## config.mk

```make
export PLATFORM = asap7
export DESIGN_NAME = seq_alu_flat
export DESIGN_NICKNAME = d
export VERILOG_FILES = /design/src/rtl/seq_alu_if.sv /design/src/rtl/seq_alu.sv /design/src/flat_wrapper.sv
export SDC_FILE = /design/constraint.sdc
export NUM_CORES = 1
export LEC_CHECK = 0
export ABC_AREA = 1
export BUFFER_PORTS_ARGS = -buffer_cell BUFx3_ASAP7_75t_R
export CAP_MARGIN = 15
export CORE_AREA = 1 1 9 9.2
export CORNER = BC
export DETAILED_ROUTE_END_ITERATION = 12
export DIE_AREA = 0 0 10 10.2
export HOLD_SLACK_MARGIN = 12.0
export PLACE_DENSITY_LB_ADDON = 0.12
export SLEW_MARGIN = 5
export SYNTH_ARGS = -nofsm -noshare
export SYNTH_HDL_FRONTEND = slang
export SYNTH_SLANG_ARGS = --single-unit
export TNS_END_PERCENT = 30
```

## constraint.sdc

```tcl
# times in ps, capacitances in fF
create_clock -name clk -period 140 [get_ports clk]
set_input_delay 7 -clock clk [delete_from_list [all_inputs] [get_ports clk]]
set_output_delay 7 -clock clk [all_outputs]
set_load 0.5 [all_outputs]
```

## src/rtl/seq_alu_if.sv

```systemverilog
// rtl/seq_alu_if.sv - request/response bundle for seq_alu
interface seq_alu_if #(
  parameter int WIDTH = 8
);
  logic             in_valid;
  logic             in_ready;
  logic [2:0]       op;
  logic [WIDTH-1:0] a;
  logic [WIDTH-1:0] b;
  logic             out_valid;
  logic             out_ready;
  logic [WIDTH-1:0] result;
  logic             carry_out;

  modport master (
    output in_valid, op, a, b, out_ready,
    input  in_ready, out_valid, result, carry_out
  );

  modport slave (
    input  in_valid, op, a, b, out_ready,
    output in_ready, out_valid, result, carry_out
  );
endinterface

```

## src/rtl/seq_alu.sv

```systemverilog
// rtl/seq_alu.sv - handshaked ALU, one request in flight; SEQ_ALU_MULDIV_EN enables iterative mul/div
module seq_alu #(
  parameter int WIDTH = 8
) (
  input logic      clk,
  input logic      rst,
  seq_alu_if.slave bus
);

  localparam logic [1:0] S_IDLE = 2'd0;
`ifdef SEQ_ALU_MULDIV_EN
  localparam logic [1:0] S_BUSY = 2'd1;
`endif
  localparam logic [1:0] S_DONE = 2'd2;

  localparam logic [2:0] OP_ADD = 3'b000;
  localparam logic [2:0] OP_SUB = 3'b001;
  localparam logic [2:0] OP_AND = 3'b010;
  localparam logic [2:0] OP_OR  = 3'b011;
  localparam logic [2:0] OP_XOR = 3'b100;
`ifdef SEQ_ALU_MULDIV_EN
  localparam logic [2:0] OP_MUL = 3'b101;
  localparam logic [2:0] OP_DIV = 3'b110;
`endif
  localparam logic [2:0] OP_CMP = 3'b111;

  logic [1:0]       state_q, state_d;
  logic [WIDTH-1:0] result_q, result_d;
  logic             carry_q, carry_d;

  logic [WIDTH:0]   add_sum;
  logic [WIDTH-1:0] fast_res;
  logic             fast_carry;

`ifdef SEQ_ALU_MULDIV_EN
  localparam int CNT_W = $clog2(WIDTH + 1);

  logic [2:0]         op_q, op_d;
  logic [WIDTH-1:0]   a_q, a_d;
  logic [WIDTH-1:0]   b_q, b_d;
  // Mul: {partial high, multiplier shifting out}; div: {remainder, dividend shifting out / quotient shifting in}
  logic [2*WIDTH-1:0] acc_q, acc_d;
  logic [CNT_W-1:0]   cnt_q, cnt_d;

  logic [WIDTH:0]     mul_sum;
  logic [2*WIDTH-1:0] mul_step;
  logic [WIDTH:0]     div_shift;
  logic [WIDTH:0]     div_diff;
  logic [2*WIDTH-1:0] div_step;
`endif

  assign bus.in_ready  = (state_q == S_IDLE);
  assign bus.out_valid = (state_q == S_DONE);
  assign bus.result    = result_q;
  assign bus.carry_out = carry_q;

  // Single-cycle result straight from the request inputs; mul/div land in default when the iterative path is absent
  always_comb begin
    add_sum    = {1'b0, bus.a} + {1'b0, bus.b};
    fast_res   = '0;
    fast_carry = 1'b0;
    case (bus.op)
      OP_ADD: begin
        fast_res   = add_sum[WIDTH-1:0];
        fast_carry = add_sum[WIDTH];
      end
      OP_SUB: begin
        fast_res   = bus.a - bus.b;
        fast_carry = (bus.a < bus.b);
      end
      OP_AND:  fast_res = bus.a & bus.b;
      OP_OR:   fast_res = bus.a | bus.b;
      OP_XOR:  fast_res = bus.a ^ bus.b;
      OP_CMP:  fast_res = (bus.a == bus.b) ? WIDTH'(1) : '0;
      default: begin
        fast_res   = '0;
        fast_carry = 1'b1;
      end
    endcase
  end

`ifdef SEQ_ALU_MULDIV_EN
  // One shift-add multiply step and one restoring-divide step per BUSY cycle
  always_comb begin
    mul_sum   = {1'b0, acc_q[2*WIDTH-1:WIDTH]} + (acc_q[0] ? {1'b0, a_q} : '0);
    mul_step  = {mul_sum, acc_q[WIDTH-1:1]};
    div_shift = {acc_q[2*WIDTH-1:WIDTH], acc_q[WIDTH-1]};
    div_diff  = div_shift - {1'b0, b_q};
    if (!div_diff[WIDTH]) begin
      div_step = {div_diff[WIDTH-1:0], acc_q[WIDTH-2:0], 1'b1};
    end else begin
      div_step = {div_shift[WIDTH-1:0], acc_q[WIDTH-2:0], 1'b0};
    end
  end
`endif

  // Next-state: accept in IDLE, iterate in BUSY, hold the result in DONE until the consumer takes it
  always_comb begin
    state_d  = state_q;
    result_d = result_q;
    carry_d  = carry_q;
`ifdef SEQ_ALU_MULDIV_EN
    op_d  = op_q;
    a_d   = a_q;
    b_d   = b_q;
    acc_d = acc_q;
    cnt_d = cnt_q;
`endif
    case (state_q)
      S_IDLE: begin
        if (bus.in_valid) begin
`ifdef SEQ_ALU_MULDIV_EN
          if (bus.op == OP_MUL || bus.op == OP_DIV) begin
            state_d = S_BUSY;
            op_d    = bus.op;
            a_d     = bus.a;
            b_d     = bus.b;
            cnt_d   = '0;
            acc_d   = {{WIDTH{1'b0}}, (bus.op == OP_MUL) ? bus.b : bus.a};
          end else
`endif
          begin
            state_d  = S_DONE;
            result_d = fast_res;
            carry_d  = fast_carry;
          end
        end
      end
`ifdef SEQ_ALU_MULDIV_EN
      S_BUSY: begin
        acc_d = (op_q == OP_MUL) ? mul_step : div_step;
        cnt_d = cnt_q + CNT_W'(1);
        if (cnt_q == CNT_W'(WIDTH - 1)) begin
          state_d = S_DONE;
          if (op_q == OP_MUL) begin
            result_d = mul_step[WIDTH-1:0];
            carry_d  = |mul_step[2*WIDTH-1:WIDTH];
          end else if (b_q == '0) begin
            result_d = '0;
            carry_d  = 1'b1;
          end else begin
            result_d = div_step[WIDTH-1:0];
            carry_d  = 1'b0;
          end
        end
      end
`endif
      S_DONE: begin
        if (bus.out_ready) begin
          state_d = S_IDLE;
        end
      end
      default: state_d = S_IDLE;
    endcase
  end

  // State and datapath registers; reset aborts any operation in flight
  always_ff @(posedge clk or negedge rst) begin
    if (!rst) begin
      state_q  <= S_IDLE;
      result_q <= '0;
      carry_q  <= 1'b0;
`ifdef SEQ_ALU_MULDIV_EN
      op_q     <= '0;
      a_q      <= '0;
      b_q      <= '0;
      acc_q    <= '0;
      cnt_q    <= '0;
`endif
    end else begin
      state_q  <= state_d;
      result_q <= result_d;
      carry_q  <= carry_d;
`ifdef SEQ_ALU_MULDIV_EN
      op_q     <= op_d;
      a_q      <= a_d;
      b_q      <= b_d;
      acc_q    <= acc_d;
      cnt_q    <= cnt_d;
`endif
    end
  end

endmodule

```

## src/flat_wrapper.sv

```systemverilog
// flat-port wrapper written by rule: the top's interface ports become plain ports
module seq_alu_flat 
#(
  parameter int WIDTH = 8
)
  (clk, rst, bus_in_valid, bus_op, bus_a, bus_b, bus_out_ready, bus_in_ready, bus_out_valid, bus_result, bus_carry_out);
  seq_alu_if #(.WIDTH(WIDTH)) bus_i ();
  input logic clk;
  input logic rst;
  input wire logic [$bits(bus_i.in_valid)-1:0] bus_in_valid;
  input wire logic [$bits(bus_i.op)-1:0] bus_op;
  input wire logic [$bits(bus_i.a)-1:0] bus_a;
  input wire logic [$bits(bus_i.b)-1:0] bus_b;
  input wire logic [$bits(bus_i.out_ready)-1:0] bus_out_ready;
  output wire logic [$bits(bus_i.in_ready)-1:0] bus_in_ready;
  output wire logic [$bits(bus_i.out_valid)-1:0] bus_out_valid;
  output wire logic [$bits(bus_i.result)-1:0] bus_result;
  output wire logic [$bits(bus_i.carry_out)-1:0] bus_carry_out;
  assign bus_i.in_valid = bus_in_valid;
  assign bus_i.op = bus_op;
  assign bus_i.a = bus_a;
  assign bus_i.b = bus_b;
  assign bus_i.out_ready = bus_out_ready;
  assign bus_in_ready = bus_i.in_ready;
  assign bus_out_valid = bus_i.out_valid;
  assign bus_result = bus_i.result;
  assign bus_carry_out = bus_i.carry_out;
  seq_alu #(.WIDTH(WIDTH)) u_core (.clk(clk), .rst(rst), .bus(bus_i));
endmodule
```

==> summary.txt, run 1 <==
Floorplan
  • Die area: 102 sq um
  • Core Box Area: approximately 64 sq um
  • Die Span Y: 10.2 um
  • Die Wd: 10 um
  • Initial core utilization: 0.381
  • Row cnt: 30
  • # IOs: 34

Setup path
  • Arr. time, crit path: between 150 and 200 ps
  • Crit path cell chain: AND2x2 > BUFx3 > OA21x2 > NAND2x1 > AOI21x1 > AOI21x1
  • CP Depth: 6
  • Slowest CP cell: DFFASRHQNx1
  • Worst path most repeated cell: AOI21x1
  • Critical path buffers and inverters: 1
  • Critical Path Max Stage Delay: 44 ps
  • Crit start category: flip-flop
  • Critical Path RT: 155 ps
  • CP delay by family, top: flip-flops
  • R2R depth: 6
  • CP Max Fanout: 3
  • Setup CP Type: flip-flop to flip-flop
  • Crit end category: flip-flop

STA
  • Min Tclk post-route: 136 ps
  • Setup TNS: 0 ps
  • Clk_skew: 1.61 ps
  • Hold Fails Final Rpt: 0
  • Final setup fails: 0
  • Worst-Margin Slew: approximately 58 ps
  • Max-slew headroom: 0.820
  • Max-slew violation count: 0
  • RSZ-0062 raised after global routing: false
  • Crit share post-route: 0.970
  • Min setup slack post-route: 4.15 ps
  • Fmax: 7360 MHz

Synth
  • Area of the mapped netlist: 24.5 sq um
  • Sequential-to-total area share from yosys stat: 0.155
  • Distinct cells, synth: 33
  • Cell count after synthesis: between 200 and 250
  • Post-synth top area share: 0.155
  • Syn avg cell area: 0.106 sq um
  • Yosys warnings: 1
  • Count leader, synth: INVx1
  • Yosys reg bits: 10
  • Synth cell count leaders: INVx1 (45), NAND2x1 (32), NOR2x1 (23)
  • Synth async-reset ratio: 1.00
  • Most area-consuming cells after synthesis: DFFASRHQNx1 (15%), NAND2x1 (11%), AOI21x1 (10%)
  • Primary FF master, synth: DFFASRHQNx1
  • Cell taking the most area after synthesis: DFFASRHQNx1

Clock tree
  • CTS tree: done
  • Clk slew on worst S/H paths: between 10 and 15 ps
  • H-tree levels: 1
  • Clk buf depth: 2
  • CTS sink count: 10
  • Clock Tree Root: BUFx2
  • Post-CTS setup buffers: 0
  • CTS Buf Count: 3
  • Clock Latency Late Sink: about 29 ps

Place
  • Pre-CTS setup slack: -17.6 ps
  • DP Wirelength: 470 um
  • Port bufs: 33
  • Placer congestion estimate: 0.551

Detailed routing
  • Final wirelength: 527 um
  • Post-detailed-route count of antenna-violating nets: 0
  • Residual DRC: 0
  • Wire per inst: approximately 1.4 um
  • Vias per Instance: 5.37
  • Drt pass-1 iters: 2
  • DR vias: ~2100
  • DR iter-0 viols: 24

Power
  • Worst IR Drop VDD: 0.00277 V
  • PwrDens: 18400 nW/um^2
  • Pleak: around 21 nW

Finish
  • Final core occ: 0.531
  • Ant diodes: 0
  • NumNets Final: 352
  • Share of cells above drive strength 1: 0.406
  • Area delta synth->final: 39.3%

GRT
  • First-pass GRT wire length: 892 um
  • Vias in the first global route: 1982
  • GRT Resource Usage Total: 0.0683
  • Global route total overflow: 0
  • Largest net degree at the start of global routing: 11

Min path
  • Hold Path Cell Cnt: 4
  • Worst Hold Class: primary input to flip-flop

Job
  • Maxcap violations: 0

Outcome
  • Status: complete, no violations
==> final cells by class <==
cell class,count,area (sq um)
tap,60,1.75
timing repair buffer,86,7.64
sequential,10,3.79
multi-input combinational,166,18.0
clock buffer,3,0.219
inverter,50,2.29
fill,396,30.1
tie,10,0.437
==> stage by stage <==
stage / instances / hold slack [ps] / instance area, sq um / power [mW]
after floorplan: 240 / -9.90 / 25.1 / 0.415
after global placement: 374 / 11.3 / 33.4 / 0.564
after detailed placement: 374 / 11.3 / 33.4 / 0.566
after CTS: 385 / 13.0 / 34.2 / 0.634
after global routing: 385 / 14.7 / 34.2 / 0.658
final: 385 / 13.4 / 34.2 / 0.630
==> flip-flops by register name, indices dropped and copies added (netlist names) <==
register              cells
u_core.bus.result         8
u_core.bus.carry_out      1
u_core.state_q            1
==> worst min-delay path: stages <==
cell	delay, ps
BUFx3	12
OR2x2	17
AOI221x1	11
AOI21x1	7
==> where the power goes <==
| group | internal (mW) | switching, mW | total, mW |
|---|---|---|---|
| logic | 0.213 | 0.209 | 0.422 |
| registers | 0.134 | 0.0109 | 0.145 |
| clock network | 0.0288 | 0.0340 | 0.0629 |
| total | 0.376 | 0.254 | 0.630 |
==> placed cells by master, fill, tap and decap left out, types with 4 or more instances in the layout <==
cell type,n
BUFx3,74
INVx1,44
NAND2x1,32
NOR2x1,23
AOI21x1,21
OAI21x1,15
AO21x1,12
AND2x2,11
BUFx2,11
DFFASRHQNx1,10
TIEHIx1,10
XOR2x2,7
AOI22x1,7
AND3x1,6
INVx2,5
OA21x2,5
XNOR2x2,4
BUFx6f,4
==> logic make-up after synthesis <==
group,Yosys count,synth area share
other,1,0.00178
AO/OA/AOI/OAI,65,0.306
XOR/XNOR,13,0.0862
AND/OR/NAND/NOR,84,0.313
adder cells (fa/ha/maj),4,0.0273
buffers and inverters,54,0.111
flip-flops,10,0.155
==> per-layer routing <==
layer,vias up,GRT usage,wire [um]
M3,71,0.135,244
M2,1074,0.164,235
M7,-,0,0
M1,905,-,-
M5,0,0.0193,14
M6,0,0,0
M4,17,0.0112,33
==> timing repair <==
| action | 4_1_cts | 5_1_grt |
|---|---|---|
| gates resized for setup | 0 | 0 |
| endpoints found under the hold margin | 12 | 0 |
| hold buffers | 8 | 0 |
==> path summary, 6_finish.rpt <==
kind,from,end,slack [ps]
hold / removal,bus_b[0],u_core.bus.result[0]$_DFFE_PN0P_,13
max in group asynchronous,rst,u_core.bus.result[3]$_DFFE_PN0P_,106
min in group asynchronous,rst,u_core.bus.result[2]$_DFFE_PN0P_,21
setup / recovery,u_core.state_q[1]$_DFFE_PN0P_,u_core.bus.result[6]$_DFFE_PN0P_,4
setup reg to reg,u_core.state_q[1]$_DFFE_PN0P_,u_core.bus.result[6]$_DFFE_PN0P_,4
hold reg to reg,u_core.bus.result[1]$_DFFE_PN0P_,u_core.bus.result[1]$_DFFE_PN0P_,40
(Power assumes the default switching activity.)
==> inputs of run 2 (changes only) <==
CELL_PAD_IN_SITES_DETAIL_PLACEMENT = 1   (was not set)
CELL_PAD_IN_SITES_GLOBAL_PLACEMENT = 2   (was not set)
CORE_AREA = 1 1 10 10.2   (was 1 1 9 9.2)
DIE_AREA = 0 0 11 11.2   (was 0 0 10 10.2)
GPL_TIMING_DRIVEN = 0   (was not set)
==> summary.txt, run 2 (synthesis results as in run 1) <==
Outcome
  • Status: complete, no violations

Detailed routing
  • Drt pass-1 iters: 2
  • DR iter-0 viols: 16
  • Vias per Instance: 5.55
  • Post-detailed-route count of antenna-violating nets: 0
  • DR vias: 1970
  • Final wirelength: ~580 um
  • Residual DRC: 0
  • Wire per inst: between 1.5 and 2 um

Setup path
  • Setup CP Type: flip-flop to flip-flop
  • CP Max Fanout: 3
  • Crit start category: flip-flop
  • Critical Path RT: 155 ps
  • Arr. time, crit path: 151 ps
  • Crit end category: flip-flop

STA
  • Fmax: 7300 MHz
  • Max-slew violation count: 0
  • Hold Fails Final Rpt: 0
  • Min Tclk post-route: 137 ps
  • Final setup fails: 0
  • Worst-Margin Slew: 54.6 ps
  • RSZ-0062 raised after global routing: true
  • Crit share post-route: 0.978
  • Min setup slack post-route: 3.06 ps
  • Max-slew headroom: 0.829
  • Clk_skew: approximately 1.5 ps

GRT
  • M4 Track Usage GR: 0.0127
  • Vias in the first global route: between 1500 and 2000
  • Gr busiest metal: M2
  • M3 GRT Util: 0.114
  • M2 GRT Util: 0.143
  • GRT Resource Usage Total: 0.0587
  • Largest net degree at the start of global routing: 11
  • First-pass GRT wire length: 923 um
  • Global route total overflow: 0

Job
  • Maxcap violations: 0

Clock tree
  • CTS tree: done
  • Clock Latency Late Sink: 28 ps
  • CTS sink count: 10
  • H-tree levels: 1
  • Clk buf depth: 2
  • Clk slew on worst S/H paths: between 10 and 15 ps
  • CTS Buf Count: 3
  • Clock Tree Root: BUFx2

Finish
  • Share of cells above drive strength 1: 0.336
  • Area delta synth->final: 27.9%
  • NumNets Final: 316
  • FF/Latch Area: 3.79 sq um
  • Max reg flops: 8
  • # fillers: 573
  • Post-route cell area: between 30 and 40 sq um
  • Multi-input gate area: 18.1 sq um
  • Ant diodes: 0
  • Most frequent cells in the layout: INVx1 (43), BUFx3 (34), NAND2x1 (32), NOR2x1 (23), AOI21x1 (21)
  • Most common cell after layout, fill and taps aside: INVx1

Floorplan
  • Core Box Area: 79.9 sq um
  • Die Span Y: between 10 and 15 um
  • Die Wd: 11 um
  • Initial core utilization: 0.307
  • Row cnt: 33
  • # IOs: 34
  • Die area: 123 sq um

Power
  • Cell internal pwr: 346 uW
  • PwrDens: 19000 nW/um^2
  • Switching share of power: 0.419
  • Seq pwr share: 0.243
  • Clk pwr share: 0.104
  • Switching power: 250 uW
  • Power share of the combinational group: 0.653
  • Worst IR Drop VDD: 0.00403 V
  • Power, Total: 596 uW
  • Pleak: approximately 19 nW

Place
  • DP Wirelength: a little under 500 um
  • Pre-CTS setup slack: -24.9 ps
  • Port bufs: 31
  • Placed cell areas: 29.7 sq um
  • Placer congestion estimate: 0.525

Min path
  • Worst Hold Class: primary input to flip-flop
## run 2: metrics by stage
stage	cells	TNS, ps	hold slack, ps	utilization
4_1_cts	353	-0.457	12.7	0.390
2_1_floorplan	240	-4.09	-9.90	-
5_1_grt	355	-0.737	16.3	0.393
3_3_place_gp	337	-141	11.3	0.372
3_5_place_dp	337	-143	11.2	0.372
6_report	355	0	15.0	0.393
## run 2: path summary, 6_finish.rpt
| path | from | to | slack (ps) | depth (start not counted) |
|---|---|---|---|---|
| worst max-delay path | u_core.state_q[1]$_DFFE_PN0P_ | u_core.bus.result[6]$_DFFE_PN0P_ | 3 | 6 |
| worst min-delay path | bus_b[1] | u_core.bus.result[1]$_DFFE_PN0P_ | 15 | 4 |
| worst max register to register | u_core.state_q[1]$_DFFE_PN0P_ | u_core.bus.result[6]$_DFFE_PN0P_ | 3 | 6 |
| worst min register to register | u_core.bus.result[1]$_DFFE_PN0P_ | u_core.bus.result[1]$_DFFE_PN0P_ | 40 | 1 |
| max in group asynchronous | rst | u_core.bus.carry_out$_DFFE_PN0P_ | 105 | 5 |
| min in group asynchronous | rst | u_core.state_q[1]$_DFFE_PN0P_ | 23 | 5 |
## run 2: power groups by stage
stage	logic, mW	registers [mW]	clock network, mW
2_1_floorplan	0.268	0.147	0
3_3_place_gp	0.367	0.148	0
3_5_place_dp	0.369	0.148	0
4_1_cts	0.390	0.145	0.0640
5_1_grt	0.412	0.147	0.0662
6_report	0.389	0.145	0.0619
## run 2: layout make-up
cell class / count / share of cell area
Buffer: 4 / 0.0200
Clock buffer: 3 / 0.00697
Inverter: 50 / 0.0753
Multi-Input combinational cell: 166 / 0.577
Sequential cell: 10 / 0.121
Tap cell: 66 / 0.0613
Tie cell: 10 / 0.0139
Timing Repair Buffer: 46 / 0.125
## run 2: per-layer routing
| metal | wire length, um | up-vias |
|---|---|---|
| M2 | 270 | 1076 |
| M7 | 0 | - |
| M1 | - | 832 |
| M3 | 267 | 49 |
| M5 | 12 | 0 |
| M6 | 0 | 0 |
| M4 | 29 | 13 |
## run 2: repair_timing
action                     in CTS  in global routing
pin swaps                       2                  4
setup buffers                   2                  2
setup endpoints to repair       6                  4
hold endpoints to repair       15                  0
gates resized for setup         6                  1
hold buffers                   11                  0
## run 2: worst max-delay path, cell delays in order, from the launching register on
cell and delay, ps:
DFFASRHQNx1 46, AND2x4 22, BUFx12f 14, OA21x2 12, NAND2x1 9, AOI21x1 9, AOI21x1 9
==> inputs of run 3 (changes only) <==
MAX_ROUTING_LAYER = M5   (was not set)
==> summary.txt, run 3 (synthesis results as in run 1) <==
Detailed routing
  • DR iter-0 viols: 20
  • Post-detailed-route count of antenna-violating nets: 0
  • Vias per Instance: 5.55
  • DR vias: 1969
  • Drt pass-1 iters: 2
  • Final wirelength: 579 um
  • Residual DRC: 0
  • Wire per inst: 1.63 um

Setup path
  • CP Max Fanout: 3
  • Crit end category: flip-flop
  • Reg2reg end: u_core.bus.result[6]$_DFFE_PN0P_
  • Critical Path RT: roughly 150 ps
  • Crit start category: flip-flop
  • R2R Setup Slk: 3 ps
  • Arr. time, crit path: 152 ps
  • FF-to-FF Start: u_core.state_q[1]$_DFFE_PN0P_
  • R2R depth: 6
  • Setup CP Type: flip-flop to flip-flop

STA
  • Max-slew violation count: 0
  • Hold Fails Final Rpt: 0
  • RSZ-0062 raised after global routing: true
  • Clk_skew: 1.59 ps
  • Min Tclk post-route: 137 ps
  • Final setup fails: 0
  • Max-slew headroom: 0.829
  • Final hold slack: 14.7 ps
  • Fmax: 7300 MHz
  • Worst-Margin Slew: 54.6 ps
  • Crit share post-route: 0.979

Min path
  • Hold_sp: bus_b[1]
  • Hold Path Cell Cnt: 4
  • Worst Hold Class: primary input to flip-flop
  • Worst Hold End: u_core.bus.result[1]$_DFFE_PN0P_

Clock tree
  • Clk buf depth: 2
  • CTS tree: done
  • Clock Tree Root: BUFx2
  • H-tree levels: 1
  • CTS sink count: 10
  • Clk slew on worst S/H paths: 13 ps
  • Clock Latency Late Sink: 28 ps
  • CTS Buf Count: 3

Finish
  • Post-route cell area: 31.4 sq um
  • Max reg flops: 8
  • Area delta synth->final: 27.9%
  • Most frequent cells in the layout: INVx1 (43), BUFx3 (34), NAND2x1 (32), NOR2x1 (23), AOI21x1 (21)
  • NumNets Final: between 300 and 400
  • # fillers: 573
  • Share of cells above drive strength 1: 0.336
  • Ant diodes: 0
  • Most common cell after layout, fill and taps aside: INVx1
  • Finished Layout Cells: 355

Floorplan
  • Initial core utilization: 0.307
  • Die area: 123 sq um
  • Die Span Y: roughly 11 um
  • Row cnt: 33
  • # IOs: 34
  • Core Box Area: about 80 sq um
  • Die Wd: between 10 and 15 um

Power
  • Pleak: 18.6 nW
  • PwrDens: 19000 nW/um^2
  • Worst IR Drop VDD: 0.00405 V

GRT
  • Largest net degree at the start of global routing: 11
  • GRT Resource Usage Total: 0.0762
  • Global route total overflow: 0
  • First-pass GRT wire length: 923 um
  • Vias in the first global route: roughly 1900

Place
  • Port bufs: 31
  • Placer congestion estimate: ~0.55
  • DP Wirelength: 493 um
  • Placed cell areas: ~30 sq um
  • Post-Place Cells: 337

Job
  • Maxcap violations: 0

Outcome
  • Status: complete, no violations
[run 3: cell counts in the layout (fill, tap and decap cells not counted)]
No cell type changed its count.
[run 3: critical path, cell delays in order (launching register included)]
cell	delay (ps)
DFFASRHQNx1	46
AND2x4	22
BUFx12f	14
OA21x2	12
NAND2x1	9
AOI21x1	9
AOI21x1	9
[run 3: report_power, final]
group / switching [mW] / internal [mW] / total (mW)
combinational: 0.206 / 0.183 / 0.389
sequential: 0.0108 / 0.134 / 0.145
clock: 0.0333 / 0.0288 / 0.0622
[run 3: worst max path at each step]
stage	startpoint	to	slack, ps	depth (start not counted)
after floorplan	u_core.state_q[1]$_DFFE_PN0P_	u_core.bus.result[5]$_DFFE_PN0P_	-3	6
after global placement	bus_b[0]	u_core.bus.result[6]$_DFFE_PN0P_	-25	9
after detailed placement	bus_b[0]	u_core.bus.result[6]$_DFFE_PN0P_	-25	9
after CTS	u_core.state_q[1]$_DFFE_PN0P_	u_core.bus.result[5]$_DFFE_PN0P_	-0.5	6
after global routing	u_core.state_q[1]$_DFFE_PN0P_	u_core.bus.result[6]$_DFFE_PN0P_	-0.7	6
final	u_core.state_q[1]$_DFFE_PN0P_	u_core.bus.result[6]$_DFFE_PN0P_	3	6
[run 3: layer usage]
layer  vias up  track usage  wire length, um
M1         832            -                -
M2        1076        0.145              274
M3          46        0.115              268
M4          15       0.0101               24
M5           0       0.0137               12
M6           0            -                0
M7           -            -                0
[run 3: repair_timing]
action                                  CTS  global route
pin swaps                                 2             4
gates resized for setup                   6             1
setup buffers                             2             2
hold buffers                             11             0
hold endpoints to repair                 15             0
endpoints found under the setup margin    6             4
[run 3: layout make-up]
class                   instances  area (sq um)  area share
inverters                      50          2.36      0.0753
multi-input cells             166          18.1       0.577
flip-flops and latches         10          3.79       0.121
tie cells                      10         0.437      0.0139
well taps                      66          1.92      0.0613
clock buffers                   3         0.219     0.00697
plain buffers                   4         0.627      0.0200
repair buffers                 46          3.92       0.125
[run 3: stage by stage]
step / util / setup WS (ps) / TNS (ps) / total power [mW]
after floorplan: - / -3.45 / -4.09 / 0.415
after global placement: 0.372 / -24.7 / -141 / 0.515
after detailed placement: 0.372 / -25.0 / -143 / 0.517
after CTS: 0.390 / -0.515 / -0.515 / 0.599
after global routing: 0.393 / -0.693 / -0.693 / 0.624
final: 0.393 / 2.92 / 0 / 0.596
